File: src/rtl/rx_ds_pkg.sv
// rx_ds_pkg: definitions shared by the DS character receiver.
//   rxState_t    - receiver FSM state encoding
//   CODE_*       - two-bit control codes {c1,c0}
//   NULL_PATTERN - hunt window contents for ESC tail + FCT (P=0);
//                  the oldest bit is in the MSB, the newest in the LSB
package rx_ds_pkg;

  typedef enum logic [1:0] {
    HUNT = 2'd0,
    PAR  = 2'd1,
    FLAG = 2'd2,
    BITS = 2'd3
  } rxState_t;

  localparam logic [1:0] CODE_FCT = 2'b00;
  localparam logic [1:0] CODE_EOP = 2'b01;
  localparam logic [1:0] CODE_EEP = 2'b10;
  localparam logic [1:0] CODE_ESC = 2'b11;

  // Time order 1,1,1,0,1,0,0: ESC's F,c1,c0 followed by FCT's P,F,c1,c0.
  localparam logic [6:0] NULL_PATTERN = 7'b1110100;

endpackage

File: src/rtl/ds_bit_recover.sv
// ds_bit_recover: resynchronises the DS data/strobe pair into rxClk and
// recovers one bit per d^s transition.
//   rxClk     - receive clock
//   rxReset   - synchronous active-high reset
//   d, s      - asynchronous DS data and strobe lines
//   bitStrobe - high for one cycle when synchronised d^s changed
//   bitData   - synchronised d, valid while bitStrobe is high
module ds_bit_recover
  import rx_ds_pkg::*;
#(
  parameter int SYNC_STAGES = 2
) (
  input  logic rxClk,
  input  logic rxReset,
  input  logic d,
  input  logic s,
  output logic bitStrobe,
  output logic bitData
);

  logic [SYNC_STAGES-1:0] dSync;
  logic [SYNC_STAGES-1:0] sSync;
  logic                   xorPrev;
  logic                   dSyncd;
  logic                   sSyncd;

  assign dSyncd = dSync[SYNC_STAGES-1];
  assign sSyncd = sSync[SYNC_STAGES-1];

  always_ff @(posedge rxClk) begin
    if (rxReset) begin
      dSync   <= '0;
      sSync   <= '0;
      xorPrev <= 1'b0;
    end else begin
      dSync[0] <= d;
      sSync[0] <= s;
      for (int i = 1; i < SYNC_STAGES; i++) begin
        dSync[i] <= dSync[i-1];
        sSync[i] <= sSync[i-1];
      end
      // extra stage: previous d^s, used to spot the transition
      xorPrev <= dSyncd ^ sSyncd;
    end
  end

  assign bitStrobe = (dSyncd ^ sSyncd) ^ xorPrev;
  assign bitData   = dSyncd;

endmodule

File: src/rtl/rx_ds_char.sv
// rx_ds_char: DS link character receiver. Acquires alignment on a NULL,
// then decodes data characters, EOP/EEP, FCT and time codes, checking
// odd parity and escape sequences and watching for link silence.
//   rxClk, rxReset  - clock, synchronous active-high reset
//   d, s            - DS data / strobe lines
//   charValid       - one-cycle pulse: charData/charIsCtrl hold a character
//   charIsCtrl      - 1 for EOP/EEP (charData[1:0] = code)
//   charData        - data byte or control code
//   fctPulse        - one-cycle pulse per received FCT
//   timeValid       - one-cycle pulse: timeData holds a time code
//   timeData        - time-code value
//   gotNull         - level, link aligned since the last NULL
//   parityErr, escErr, disconnect - one-cycle error pulses
module rx_ds_char
  import rx_ds_pkg::*;
#(
  parameter int SYNC_STAGES = 2,
  parameter int DISC_CYCLES = 510
) (
  input  logic       rxClk,
  input  logic       rxReset,
  input  logic       d,
  input  logic       s,
  output logic       charValid,
  output logic       charIsCtrl,
  output logic [7:0] charData,
  output logic       fctPulse,
  output logic       timeValid,
  output logic [7:0] timeData,
  output logic       gotNull,
  output logic       parityErr,
  output logic       escErr,
  output logic       disconnect
);

  logic        bitStrobe;
  logic        bitData;
  rxState_t    state;
  logic [6:0]  window;
  logic [6:0]  winNext;
  logic        pBit;
  logic        fBit;
  logic        bitsPar;   // parity of the previous character's data/code bits
  logic        escFlag;
  logic [3:0]  bitCnt;
  logic [7:0]  shiftReg;
  logic [7:0]  byteNext;
  logic [1:0]  codeNext;
  logic        discArmed;
  logic [15:0] discCnt;
  logic        discFire;

  ds_bit_recover #(
    .SYNC_STAGES(SYNC_STAGES)
  ) u_bitRecover (
    .rxClk    (rxClk),
    .rxReset  (rxReset),
    .d        (d),
    .s        (s),
    .bitStrobe(bitStrobe),
    .bitData  (bitData)
  );

  // Data arrives LSB first and shifts in from the top; codes arrive c1 then c0.
  assign winNext  = {window[5:0], bitData};
  assign byteNext = {bitData, shiftReg[7:1]};
  assign codeNext = {shiftReg[7], bitData};
  assign discFire = discArmed && !bitStrobe && (discCnt == 16'(DISC_CYCLES - 1));

  // Silence watchdog: armed by any edge, disarmed once it fires.
  always_ff @(posedge rxClk) begin
    if (rxReset) begin
      discArmed <= 1'b0;
      discCnt   <= '0;
    end else if (bitStrobe) begin
      discArmed <= 1'b1;
      discCnt   <= '0;
    end else if (discFire) begin
      discArmed <= 1'b0;
      discCnt   <= '0;
    end else if (discArmed) begin
      discCnt <= discCnt + 16'd1;
    end
  end

  always_ff @(posedge rxClk) begin
    if (rxReset) begin
      state      <= HUNT;
      window     <= '0;
      pBit       <= 1'b0;
      fBit       <= 1'b0;
      bitsPar    <= 1'b0;
      escFlag    <= 1'b0;
      bitCnt     <= '0;
      shiftReg   <= '0;
      gotNull    <= 1'b0;
      charValid  <= 1'b0;
      charIsCtrl <= 1'b0;
      charData   <= '0;
      fctPulse   <= 1'b0;
      timeValid  <= 1'b0;
      timeData   <= '0;
      parityErr  <= 1'b0;
      escErr     <= 1'b0;
      disconnect <= 1'b0;
    end else begin
      charValid  <= 1'b0;
      fctPulse   <= 1'b0;
      timeValid  <= 1'b0;
      parityErr  <= 1'b0;
      escErr     <= 1'b0;
      disconnect <= 1'b0;
      if (discFire) begin
        disconnect <= 1'b1;
        gotNull    <= 1'b0;
        escFlag    <= 1'b0;
        window     <= '0;
        state      <= HUNT;
      end else if (bitStrobe) begin
        unique case (state)
          HUNT: begin
            window <= winNext;
            if (winNext == NULL_PATTERN) begin
              // the NULL's FCT code (00) is the preceding-bits parity term
              state   <= PAR;
              gotNull <= 1'b1;
              escFlag <= 1'b0;
              bitsPar <= 1'b0;
              window  <= '0;
            end
          end
          PAR: begin
            pBit  <= bitData;
            state <= FLAG;
          end
          FLAG: begin
            if ((pBit ^ bitData ^ bitsPar) == 1'b0) begin
              parityErr <= 1'b1;
              gotNull   <= 1'b0;
              escFlag   <= 1'b0;
              window    <= '0;
              state     <= HUNT;
            end else begin
              fBit    <= bitData;
              bitsPar <= 1'b0;
              bitCnt  <= bitData ? 4'd2 : 4'd8;
              state   <= BITS;
            end
          end
          BITS: begin
            bitsPar  <= bitsPar ^ bitData;
            shiftReg <= byteNext;
            bitCnt   <= bitCnt - 4'd1;
            if (bitCnt == 4'd1) begin
              if (!fBit) begin
                state <= PAR;
                if (escFlag) begin
                  timeValid <= 1'b1;
                  timeData  <= byteNext;
                  escFlag   <= 1'b0;
                end else begin
                  charValid  <= 1'b1;
                  charIsCtrl <= 1'b0;
                  charData   <= byteNext;
                end
              end else if (escFlag) begin
                escFlag <= 1'b0;
                if (codeNext == CODE_FCT) begin
                  state <= PAR;          // ESC+FCT is a NULL: silently consumed
                end else begin
                  escErr  <= 1'b1;
                  gotNull <= 1'b0;
                  window  <= '0;
                  state   <= HUNT;
                end
              end else begin
                state <= PAR;
                unique case (codeNext)
                  CODE_FCT: fctPulse <= 1'b1;
                  CODE_ESC: escFlag  <= 1'b1;
                  default: begin
                    charValid  <= 1'b1;
                    charIsCtrl <= 1'b1;
                    charData   <= {6'b0, codeNext};
                  end
                endcase
              end
            end
          end
          default: state <= HUNT;
        endcase
      end
    end
  end

endmodule

File: config.mk
export PLATFORM = ihp-sg13g2
export DESIGN_NAME = rx_ds_char
export DESIGN_NICKNAME = d
export VERILOG_FILES = /design/src/rtl/rx_ds_pkg.sv /design/src/rtl/ds_bit_recover.sv /design/src/rtl/rx_ds_char.sv
export SDC_FILE = /design/constraint.sdc
export NUM_CORES = 1
export LEC_CHECK = 0
export ABC_AREA = 0
export CORE_MARGIN = 35
export CORE_UTILIZATION = 40
export CTS_CLUSTER_SIZE = 8
export DETAILED_ROUTE_END_ITERATION = 12
export DONT_BUFFER_PORTS = 1
export PLACE_DENSITY = 0.65
export SLEW_MARGIN = 25
export SYNTH_ARGS = -nofsm -noshare
export SYNTH_HDL_FRONTEND = slang
export SYNTH_HIERARCHICAL = 1
export SYNTH_SLANG_ARGS = --single-unit
File: constraint.sdc
create_clock -name rxClk -period 3.15 [get_ports rxClk]
set_input_delay 0 -clock rxClk [delete_from_list [all_inputs] [get_ports rxClk]]
set_output_delay 0 -clock rxClk [all_outputs]
set_load 0.05 [all_outputs]
-- Word level (Yosys, flattened, before mapping)
Cells that the tools add are included.
- output and inout bits: 24
- memories kept: 0
- latch bits: 0
- logic and storage cells: 130
- input port bits: 4
- memory bits (read-only): 0
- memory bits (writable): 0
- bits in registers: 70
- reduce and logical (&&, ||, !) cells: 27
- shift operators: 0
- add/sub/neg operators: 2
- divide/modulo/power cells: 0
- bitwise operators: 12
- muxes and demuxes: 51
- magnitude comparators: 0
- multiply operators: 0
- equality and inequality tests: 15
- operators by type and width (operator ; number):
    6-bit two-way mux ; 6
    8-bit two-way mux ; 4
    1-bit two-way mux ; 28
    6-bit one-hot mux with 3 select lines ; 1
    16-bit by 1-bit adder with 16-bit output, second input constant ; 1
    16-bit by 9-bit equality test with 1-bit output, second input constant ; 1
    2-bit != test, second input constant ; 8
    7-bit OR reduction ; 2
    6-bit AND reduction ; 2
    2-bit two-way mux ; 5
    5-bit AND reduction ; 2
    1-bit one-hot mux with 3 select lines ; 3
    3-bit AND reduction ; 3
    4-bit two-way mux ; 2
    2-bit one-hot mux with 4 select lines ; 1
    4-bit one-hot mux with 2 select lines ; 1
    4-bit AND reduction ; 2
    8-bit AND reduction ; 1
    7-bit equality test, second input constant ; 1
    1-bit inverter ; 7
    7-bit AND reduction ; 1
    2-bit equality test, second input constant ; 3
    6-bit OR reduction ; 1
    5-bit OR reduction ; 1
    other kinds (12) ; 20

-- Depth between registers and ports, before layout
Gate-level depths: netlist of the first run.
- depth after elaboration: 7
- depth in mapped cells: 9
- depth with buffers taken out: 7

-- Hierarchy
Netlist of the first run, hierarchy kept.
- modules (own cells, without submodules) (module ; seq. area each (um2) ; cells each ; times used ; area an instance (um2)):
    rx_ds_char ; 3135.3 ; 327 ; 1 ; 5693.3
    ds_bit_recover ; 244.9 ; 13 ; 1 ; 324.8

-- Worst setup path after synthesis of the first run
Ideal clock, no wire load.
- path kind: reg2reg
- start: register u_bitRecover.dSync[1]
- end: register timeData[0]
- path buffers: 2
- arrival: 1266 ps
- period minus slack after synthesis: 1383 ps
- setup time: 117 ps
- stages on the path, launching flop included: 10
- required time: 3033 ps
- slack: 1767 ps
- path through: dfrbpq_1 xnor2_1 xnor2_1 and3_1 buf_2 and3_1 nand3b_1 buf_4 mux2_1 and2_1
- cells in the longest elaborated chain, start to end: 7
- RTL lines (item ; line ; text):
    from (decl) ; ds_bit_recover.sv:21 ; logic [SYNC_STAGES-1:0] dSync;
    from (signal, indexed assignment) ; ds_bit_recover.sv:39 ; dSync[i] <= dSync[i-1];
    1-bit XOR (*) (2 in series) ; ds_bit_recover.sv:47 ; assign bitStrobe = (dSyncd ^ sSyncd) ^ xorPrev;
    via bitStrobe ; rx_ds_char.sv:36 ; logic bitStrobe;
    1-bit zero test ; rx_ds_char.sv:68 ; assign discFire = discArmed && !bitStrobe && (discCnt == 16'(DISC_CYCLES - 1));
    1-bit logical AND (2 in series) ; rx_ds_char.sv:68 ;
    1-bit inverter (no line) ; -- ;
    6-bit AND reduction (no line) (*) ; -- ;
    to (signal assigned) ; rx_ds_char.sv:159 ; timeData <= byteNext;
    to (decl) ; rx_ds_char.sv:29 ; output logic [7:0] timeData,
Mark *: on every way through the listed nets, which the timed path passes. The rest lies on a longest branch.
A chain may end at the register's enable or synchronous reset.

-- Final worst setup path of the first run
- start: register u_bitRecover.dSync[1]
- end: register charData[5]
- cells in the longest elaborated chain, start to end: 7
- elaborated cells on any way between the ends: 11
- those cells by class: eq/ne (2); bitwise (3); reduce/logical (6)
- RTL lines (item ; line ; text):
    1-bit XOR (*) (2 in series) ; ds_bit_recover.sv:47 ;
    via bitStrobe ; rx_ds_char.sv:36 ;
    1-bit zero test ; rx_ds_char.sv:68 ;
    1-bit logical AND (2 in series) ; rx_ds_char.sv:68 ;
    1-bit inverter (no line) ; -- ;
    6-bit AND reduction (no line) (*) ; -- ;
    to (signal assigned) ; rx_ds_char.sv:164 ; charData <= byteNext;
    to (signal assigned) ; rx_ds_char.sv:184 ; charData <= {6'b0, codeNext};
    to (decl) ; rx_ds_char.sv:26 ; output logic [7:0] charData,
Marked as above.

==> results of run 1 <==
cell families (layout without fill, tap and decap cells):
family,after synthesis,after routing,synth area share
AOI/OAI and AO/OA,57,57,0.09311
xor gates and xnor gates,22,22,0.05306
buffers and inverters,28,60,0.03618
DFF,69,69,0.5617
muxes,9,9,0.02713
other,2,69,0.002412
and+or+nand+nor,153,153,0.2264
what timing repair did:
action / CTS / global route
hold buffers: 3 / 0
endpoints found under the hold margin: 36 / 0
resized for setup: 0 / 0
path summary, 6_finish.rpt:
kind | depth (start not counted) | start | slack (ps) | to
worst max-delay path | 8 | u_bitRecover/dSync[1]$_SDFF_PP0_ | 1270 | charData[5]$_SDFFE_PP0P_
worst min-delay path | 2 | d | 120 | u_bitRecover/dSync[0]$_SDFF_PP0_
worst max register to register | 8 | u_bitRecover/dSync[1]$_SDFF_PP0_ | 1270 | charData[5]$_SDFFE_PP0P_
worst min register to register | 1 | u_bitRecover/sSync[0]$_SDFF_PP0_ | 260 | u_bitRecover/sSync[1]$_SDFF_PP0_
area by class of cell:
| cell class | instances | area, um^2 | area share |
|---|---|---|---|
| flip-flops and latches | 69 | 3380 | 0.4843 |
| tie cells | 69 | 500.8 | 0.07174 |
| clock inverters | 11 | 59.88 | 0.008578 |
| repair buffers | 22 | 186.9 | 0.02677 |
| multi-input cells | 241 | 2406 | 0.3447 |
| inverters | 10 | 54.43 | 0.007798 |
| clock buffers | 17 | 391.9 | 0.05615 |
layout by cell type (no fill, tap or decap), drive strengths merged:
cell          n
nand3        12
a221oi        2
dfrbpq       69
a21oi        30
nor3          9
and3          4
nand4        15
nor2b        12
a22oi         8
nand2        30
nand2b        2
mux2          9
or2           4
nor4          8
dlygate4sd3   3
xnor2        11
buf          36
xor2         11
inv          21
nand3b        1
nor2         44
and2          9
tiehi        69
o21ai        12
and4          3
a21o          5
flip-flops by register name, summed over array words and instances, names as in the netlist, 4 cells and up:
| register | count |
|---|---|
| discCnt | 16 |
| shiftReg | 7 |
| window | 6 |
| charData | 8 |
| timeData | 8 |
| bitCnt | 4 |
through the flow:
stage | utilization | power (mW) | worst slack, ps | hold slack (ps) | cells
final | 0.4867 | 1.886 | 1266 | 124.8 | 439
after global routing | 0.4867 | 1.945 | 1050 | 89.51 | 439
after CTS | 0.4841 | 1.896 | 1245 | 114.0 | 434
after detailed placement | 0.4492 | 1.246 | 1279 | 80.41 | 403
after global placement | 0.4492 | 1.245 | 1380 | 80.38 | 403
after floorplan | - | 1.242 | 1767 | 52.78 | 407
worst register-to-register path: stages (launching register included):
cell and delay [ps]:
dfrbpq_1 290, xnor2_1 170, xnor2_1 250, and3_1 190
buf_1 180, nand3_1 210, nor3_2 290, a22oi_1 120
nor2_1 70
power by group:
group	internal, mW	total [mW]	switching [mW]
combinational	0.0114	0.0465	0.0350
clock	0.393	0.644	0.250
sequential	1.19	1.20	0.00433
total	1.60	1.89	0.290
layer usage:
layer | GRT usage | up-vias | part of all wire
Metal5 | 0 | - | 0
Metal4 | 0 | 0 | 0.012
Metal3 | 0.06014 | 31 | 0.45
Metal2 | 0.09451 | 1118 | 0.54
Metal1 | - | 1349 | -
==> metrics.md, run 1 <==
| Metric | Value |
|---|---|
| Status | `finished with violations` |
| Failing checks | `fanout limit` |
| Yosys warns | `4` |
| Synthesized area | `0.006018 mm^2` |
| First-pass GRT wire length | `between 15 and 20 mm` |
| Clock transition at path regs | `30 ps` |
| Drt pass-1 iters | `4` |
| Initial Util | `0.4196` |
| Area after DPL | `0.006443 mm^2` |
| Fin Clk Skew | `9.993 ps` |
| Global route overflow | `0` |
| Peak VDD IR | `0.004679 V` |
| Worst skew pair latency | `340 ps` |
| CTS tree | `built` |
| Largest net degree at the start of global routing | `37` |
| RePlAce Congestion | `between 0.4 and 0.5` |
| IO buf count | `0` |
| Yosys top cell area share | `0.5617` |
| Post-route DRC | `0` |
| IO Pins | `28` |
| Setup Viol. Count Final | `0` |
| Crit path DAT | `2090 ps` |
| 1st-iter DRT viols | `90` |
| Startpoint types | `flop` |
| WP buf/inv | `1` |
| Top post-synthesis cells by area | `dfrbpq_1 (56%), nor2_1 (5.1%), a21oi_1 (4.5%), nand2_1 (3.6%), mux2_1 (2.7%)` |
| Max-fanout violation count | `1` |
| Vias in the first global route | `2,530` |
| N_diodes | `0` |
| Final Max Slew Viols | `0` |
| Core area | `0.01434 mm^2` |
| CTS sink count | `69` |
| # Post-CTS Setup Buffers | `0` |
| ANT nets after route | `0` |
| Root Driver | `buf_4` |
| Post-Route Setup TNS | `0 ps` |
| Routed wl Metal4 | `116 um` |
| CP top delay family | `simple AND/OR/NAND/NOR gates` |
| Std cell rows | `31` |
| Mapped Cells | `340` |
| Flops & latches, synth | `69` |
| Worst Hold Class | `in2reg` |
| WL/cell | `22.95 um` |
| Data required time at the worst endpoint | `3360 ps` |
| Number of fill cells in the layout | `about 840` |
| Fin crit period | `between 1500 and 2000 ps` |
| Detailed placer's ending HPWL | `roughly 7.3 mm` |
| WL final | `10.07 mm` |
| DIE WIDTH | `192.7 um` |
| FMAX | `530.8 MHz` |
| Max_slew headroom | `0.8160` |
| Slowest CP cell | `dfrbpq_1` |
| Leak | `482.8 nW` |
| PwrDens | `~270 mW/mm^2` |
| Period utilization | `0.5981` |
| Initial antenna violation count | `0` |
| Slowest stage delay, CP | `290 ps` |
| Syn-to-layout area delta | `15.98%` |
| # nets final | `434` |
| Well Taps | `0` |
| Crit-path max FO | `8` |
| Worst setup EP type | `flop` |
| Design area | `0.006980 mm^2` |
| Die height | `between 150 and 200 um` |
| Syn Area/Cell | `17.70 um^2` |
| Max clock buf depth | `2` |
| Die area | `0.03712 mm^2` |
| Critical path class | `reg2reg` |
| Worst-Margin Slew | `461.3 ps` |
| Register area share after synthesis | `0.5617` |
| DR WL Metal3 | `about 4.5 mm` |
| Via density | `5.690` |
| DRT Metal2 WL | `about 5.4 mm` |
| Synth area leader | `dfrbpq_1` |
| CP cell instances | `xnor2_1 -> xnor2_1 -> and3_1 -> buf_1 -> nand3_1 -> nor3_2 -> a22oi_1 -> nor2_1` |
| Top_reg_cell synth | `dfrbpq_1` |
| Cell mode on critical path | `xnor2_1` |
| Total GRT Usage | `0.03778` |
| H-tree level count | `4` |
| Vias post-DR | `~2,500` |
| Top cells by count, synth | `dfrbpq_1 (69), nor2_1 (42), a21oi_1 (30), nand2_1 (30), nand4_1 (15)` |
| Share of cells above drive strength 1 | `0.05011` |
| Most common cell in the netlist | `dfrbpq_1` |
| Unrepaired setup endpoints after global routing | `false` |
| Final Hold Viols | `0` |
| Max-cap violations | `0` |
| Cell variety after synth | `30` |
| TritonCTS Buffers | `17` |
(Power assumes the default switching activity.)
==> run 2, diff against run 1 <==
==> constraint.sdc (replaced) <==
create_clock -name rxClk -period 1.8 [get_ports rxClk]
set_input_delay 0 -clock rxClk [delete_from_list [all_inputs] [get_ports rxClk]]
set_output_delay 0 -clock rxClk [all_outputs]
set_load 0.05 [all_outputs]
==> run 2 against run 1 <==
  * The run still ends with fanout limit unresolved
  * Maximum frequency rose by 18%
  * Critical endpoint is now timeData[6]$_SDFFE_PP0P_
  * Die area did not move
  * Combinational power rose by 78%
  * Global-route usage barely moved
  * Design area rose by 0.78%
  * Wire length fell by 0.45%
  * Total power rose by 75%
==> metrics.md, run 2 (synthesized netlist as in run 1, its figures left out) <==
| Metric | Value |
|---|---|
| WP buf/inv | `1 (unchanged)` |
| Max-fanout violation count | `1 (unchanged)` |
| Routed wl Metal4 | `150 um (+29%)` |
| Failing checks | `fanout limit` |
| Root Driver | `buf_4` |
| Most flops, register | `discCnt` |
| Worst setup EP type | `flop` |
| FF-to-FF setup slack | `200 ps (-1060 ps)` |
| Number of gates resized after CTS | `0 (unchanged)` |
| Max_slew headroom | `0.8285 (+0.01253)` |
| 1st-iter DRT viols | `76 (-16%)` |
| RR Endpoint | `timeData[6]$_SDFFE_PP0P_` |
| H-tree level count | `4 (unchanged)` |
| WL final | `10.03 mm (-0.45%)` |
| Unrepaired setup endpoints after global routing | `false` |
| Data required time at the worst endpoint | `2020 ps (-1340 ps)` |
| Worst Hold Class | `in2reg` |
| ANT nets after route | `0 (unchanged)` |
| Post-route DRC | `0 (unchanged)` |
| Crit path DAT | `1810 ps (-280 ps)` |
| Hold Path Stages | `2 (unchanged)` |
| DR WL Metal3 | `4.524 mm (about the same)` |
| Syn-to-layout area delta | `16.88%` |
| Area after DPL | `0.006467 mm^2 (+0.37%)` |
| WHS Endpoint | `u_bitRecover/sSync[0]$_SDFF_PP0_` |
| Final Hold Viols | `0 (unchanged)` |
| Std cell rows | `31 (unchanged)` |
| Startpoint types | `flop` |
| CTS tree | `built` |
| Detailed placer's ending HPWL | `7.297 mm (-0.71%)` |
| Vias in the first global route | `2,583 (+2.1%)` |
| Initial antenna violation count | `0 (unchanged)` |
| Largest net degree at the start of global routing | `37 (unchanged)` |
| Vias post-DR | `2,541 (+1.7%)` |
| Worst-Margin Slew | `429.9 ps (-31.42 ps)` |
| IO buf count | `0 (unchanged)` |
| First-pass GRT wire length | `15.88 mm (-1.0%)` |
| Slowest stage delay, CP | `250 ps (-40 ps)` |
| Clock transition at path regs | `30 ps (about the same)` |
| Biggest regs | `discCnt (16), charData (8), timeData (8)` |
| Worst skew pair latency | `340 ps (about the same)` |
| Period utilization | `0.8864 (+0.2883)` |
| DRT Metal2 WL | `5.353 mm (-1.5%)` |
| RePlAce Congestion | `0.4994 (+0.46%)` |
| CP cell instances | `xnor2_1 -> xnor2_1 -> and3_1 -> and3_1 -> nand3b_1 -> buf_2 -> mux2_1 -> and2_1` |
| FMAX | `626.8 MHz (+18%)` |
| Critical path class | `reg2reg` |
| PwrDens | `469.6 mW/mm^2 (+74%)` |
| IO Pins | `28 (unchanged)` |
| Drt pass-1 iters | `4 (unchanged)` |
| Setup Viol. Count Final | `0 (unchanged)` |
| Leak | `481.0 nW (-0.37%)` |
| Share of cells above drive strength 1 | `0.05618 (+0.006066)` |
| WL/cell | `22.53 um (-1.8%)` |
| Status | `finished with violations` |
| Slowest CP cell | `dfrbpq_1` |
| Most frequent cells in the layout | `dfrbpq_1 (69), tiehi (69), nor2_1 (42)` |
| R2R depth | `8 (unchanged)` |
| Initial Util | `0.4196 (unchanged)` |
| Largest register FFs | `16 (unchanged)` |
| Crit-path max FO | `6 (-2)` |
| Crit path depth | `8 (unchanged)` |
| Die height | `192.7 um (unchanged)` |
| Reg2reg start | `u_bitRecover/dSync[1]$_SDFF_PP0_` |
| Final Max Slew Viols | `0 (unchanged)` |
| N_diodes | `0 (unchanged)` |
| Hold path start | `s` |
| Max-cap violations | `0 (unchanged)` |
| Design area | `0.007034 mm^2 (+0.78%)` |
| Core area | `0.01434 mm^2 (unchanged)` |
| Die area | `0.03712 mm^2 (unchanged)` |
| Peak VDD IR | `0.01067 V (+130%)` |
| Post-Route Setup TNS | `0 ps (unchanged)` |
| Global route overflow | `0 (unchanged)` |
| Via density | `5.710 (+0.35%)` |
| Fin crit period | `1595 ps (-288.5 ps)` |
| # nets final | `440 (+1.4%)` |
| CP top delay family | `simple AND/OR/NAND/NOR gates` |
| Fin Clk Skew | `8.120 ps (-1.873 ps)` |
| Total GRT Usage | `0.03794 (+0.0001574)` |
| Max clock buf depth | `2 (unchanged)` |
| DIE WIDTH | `192.7 um (unchanged)` |
| Well Taps | `0 (unchanged)` |
| TritonCTS Buffers | `17 (unchanged)` |
| CTS sink count | `69 (unchanged)` |
==> run 2: cell types whose count changed in the layout (fill, tap and decap cells not counted) <==
cell | previous run | this run
buf_4 | 1 | 2
buf_2 | 0 | 2
buf_1 | 19 | 22
==> run 2: layout make-up <==
cell class	count	area, um^2
fill	845	7308
sequential	69	3380
multi-input combinational	241	2406
tie	69	500.8
clock buffer	17	391.9
timing repair buffer	28	241.3
clock inverter	11	59.88
inverter	10	54.43
==> run 2: worst max-delay path by stage <==
| stage | from | endpoint | slack (ps) |
|---|---|---|---|
| floorplan | u_bitRecover/dSync[1]$_SDFF_PP0_ | timeData[0]$_SDFFE_PP0P_ | 420 |
| global placement | u_bitRecover/dSync[1]$_SDFF_PP0_ | window[3]$_SDFFE_PP0P_ | 150 |
| detailed placement | u_bitRecover/dSync[1]$_SDFF_PP0_ | window[2]$_SDFFE_PP0P_ | 130 |
| CTS | u_bitRecover/dSync[1]$_SDFF_PP0_ | window[2]$_SDFFE_PP0P_ | 120 |
| global route | u_bitRecover/dSync[1]$_SDFF_PP0_ | timeData[6]$_SDFFE_PP0P_ | 60 |
| finish | u_bitRecover/dSync[1]$_SDFF_PP0_ | timeData[6]$_SDFFE_PP0P_ | 200 |
==> run 2: through the flow <==
| stage | setup WS, ps | power [mW] | utilization | hold WS, ps | std cells |
|---|---|---|---|---|---|
| floorplan | 417.1 | 2.173 | - | 52.78 | 407 |
| global placement | 150.5 | 2.180 | 0.4509 | 73.72 | 405 |
| finish | 204.6 | 3.304 | 0.4904 | 123.4 | 445 |
| global route | 64.58 | 3.416 | 0.4904 | 98.71 | 445 |
| CTS | 117.9 | 3.327 | 0.4858 | 105.4 | 436 |
| detailed placement | 126.6 | 2.180 | 0.4509 | 74.48 | 405 |
==> run 2: metal layers <==
metal / track usage / part of all wire / vias to the layer above
Metal2: 0.09569 / 0.53 / 1152
Metal1: - / - / 1361
Metal4: 0 / 0.015 / 0
Metal5: 0 / 0 / -
Metal3: 0.05976 / 0.45 / 28
==> run 2: worst register-to-register path, stage delays in order, from the launching register on <==
cell	delay, ps
dfrbpq_1	250
xnor2_1	150
xnor2_1	130
and3_1	200
and3_1	170
nand3b_1	180
buf_2	170
mux2_1	150
and2_1	90
==> run 2: report_power, final <==
group	switching [mW]	total, mW	internal [mW]
registers	0.00741	2.09	2.09
logic	0.0603	0.0828	0.0224
clock network	0.439	1.13	0.688
total	0.507	3.30	2.80
==> run 2: repair_timing <==
action | in CTS | in global routing
setup buffers | 0 | 3
endpoints found under the setup margin | 0 | 6
hold endpoints to repair | 39 | 0
hold buffers | 3 | 0
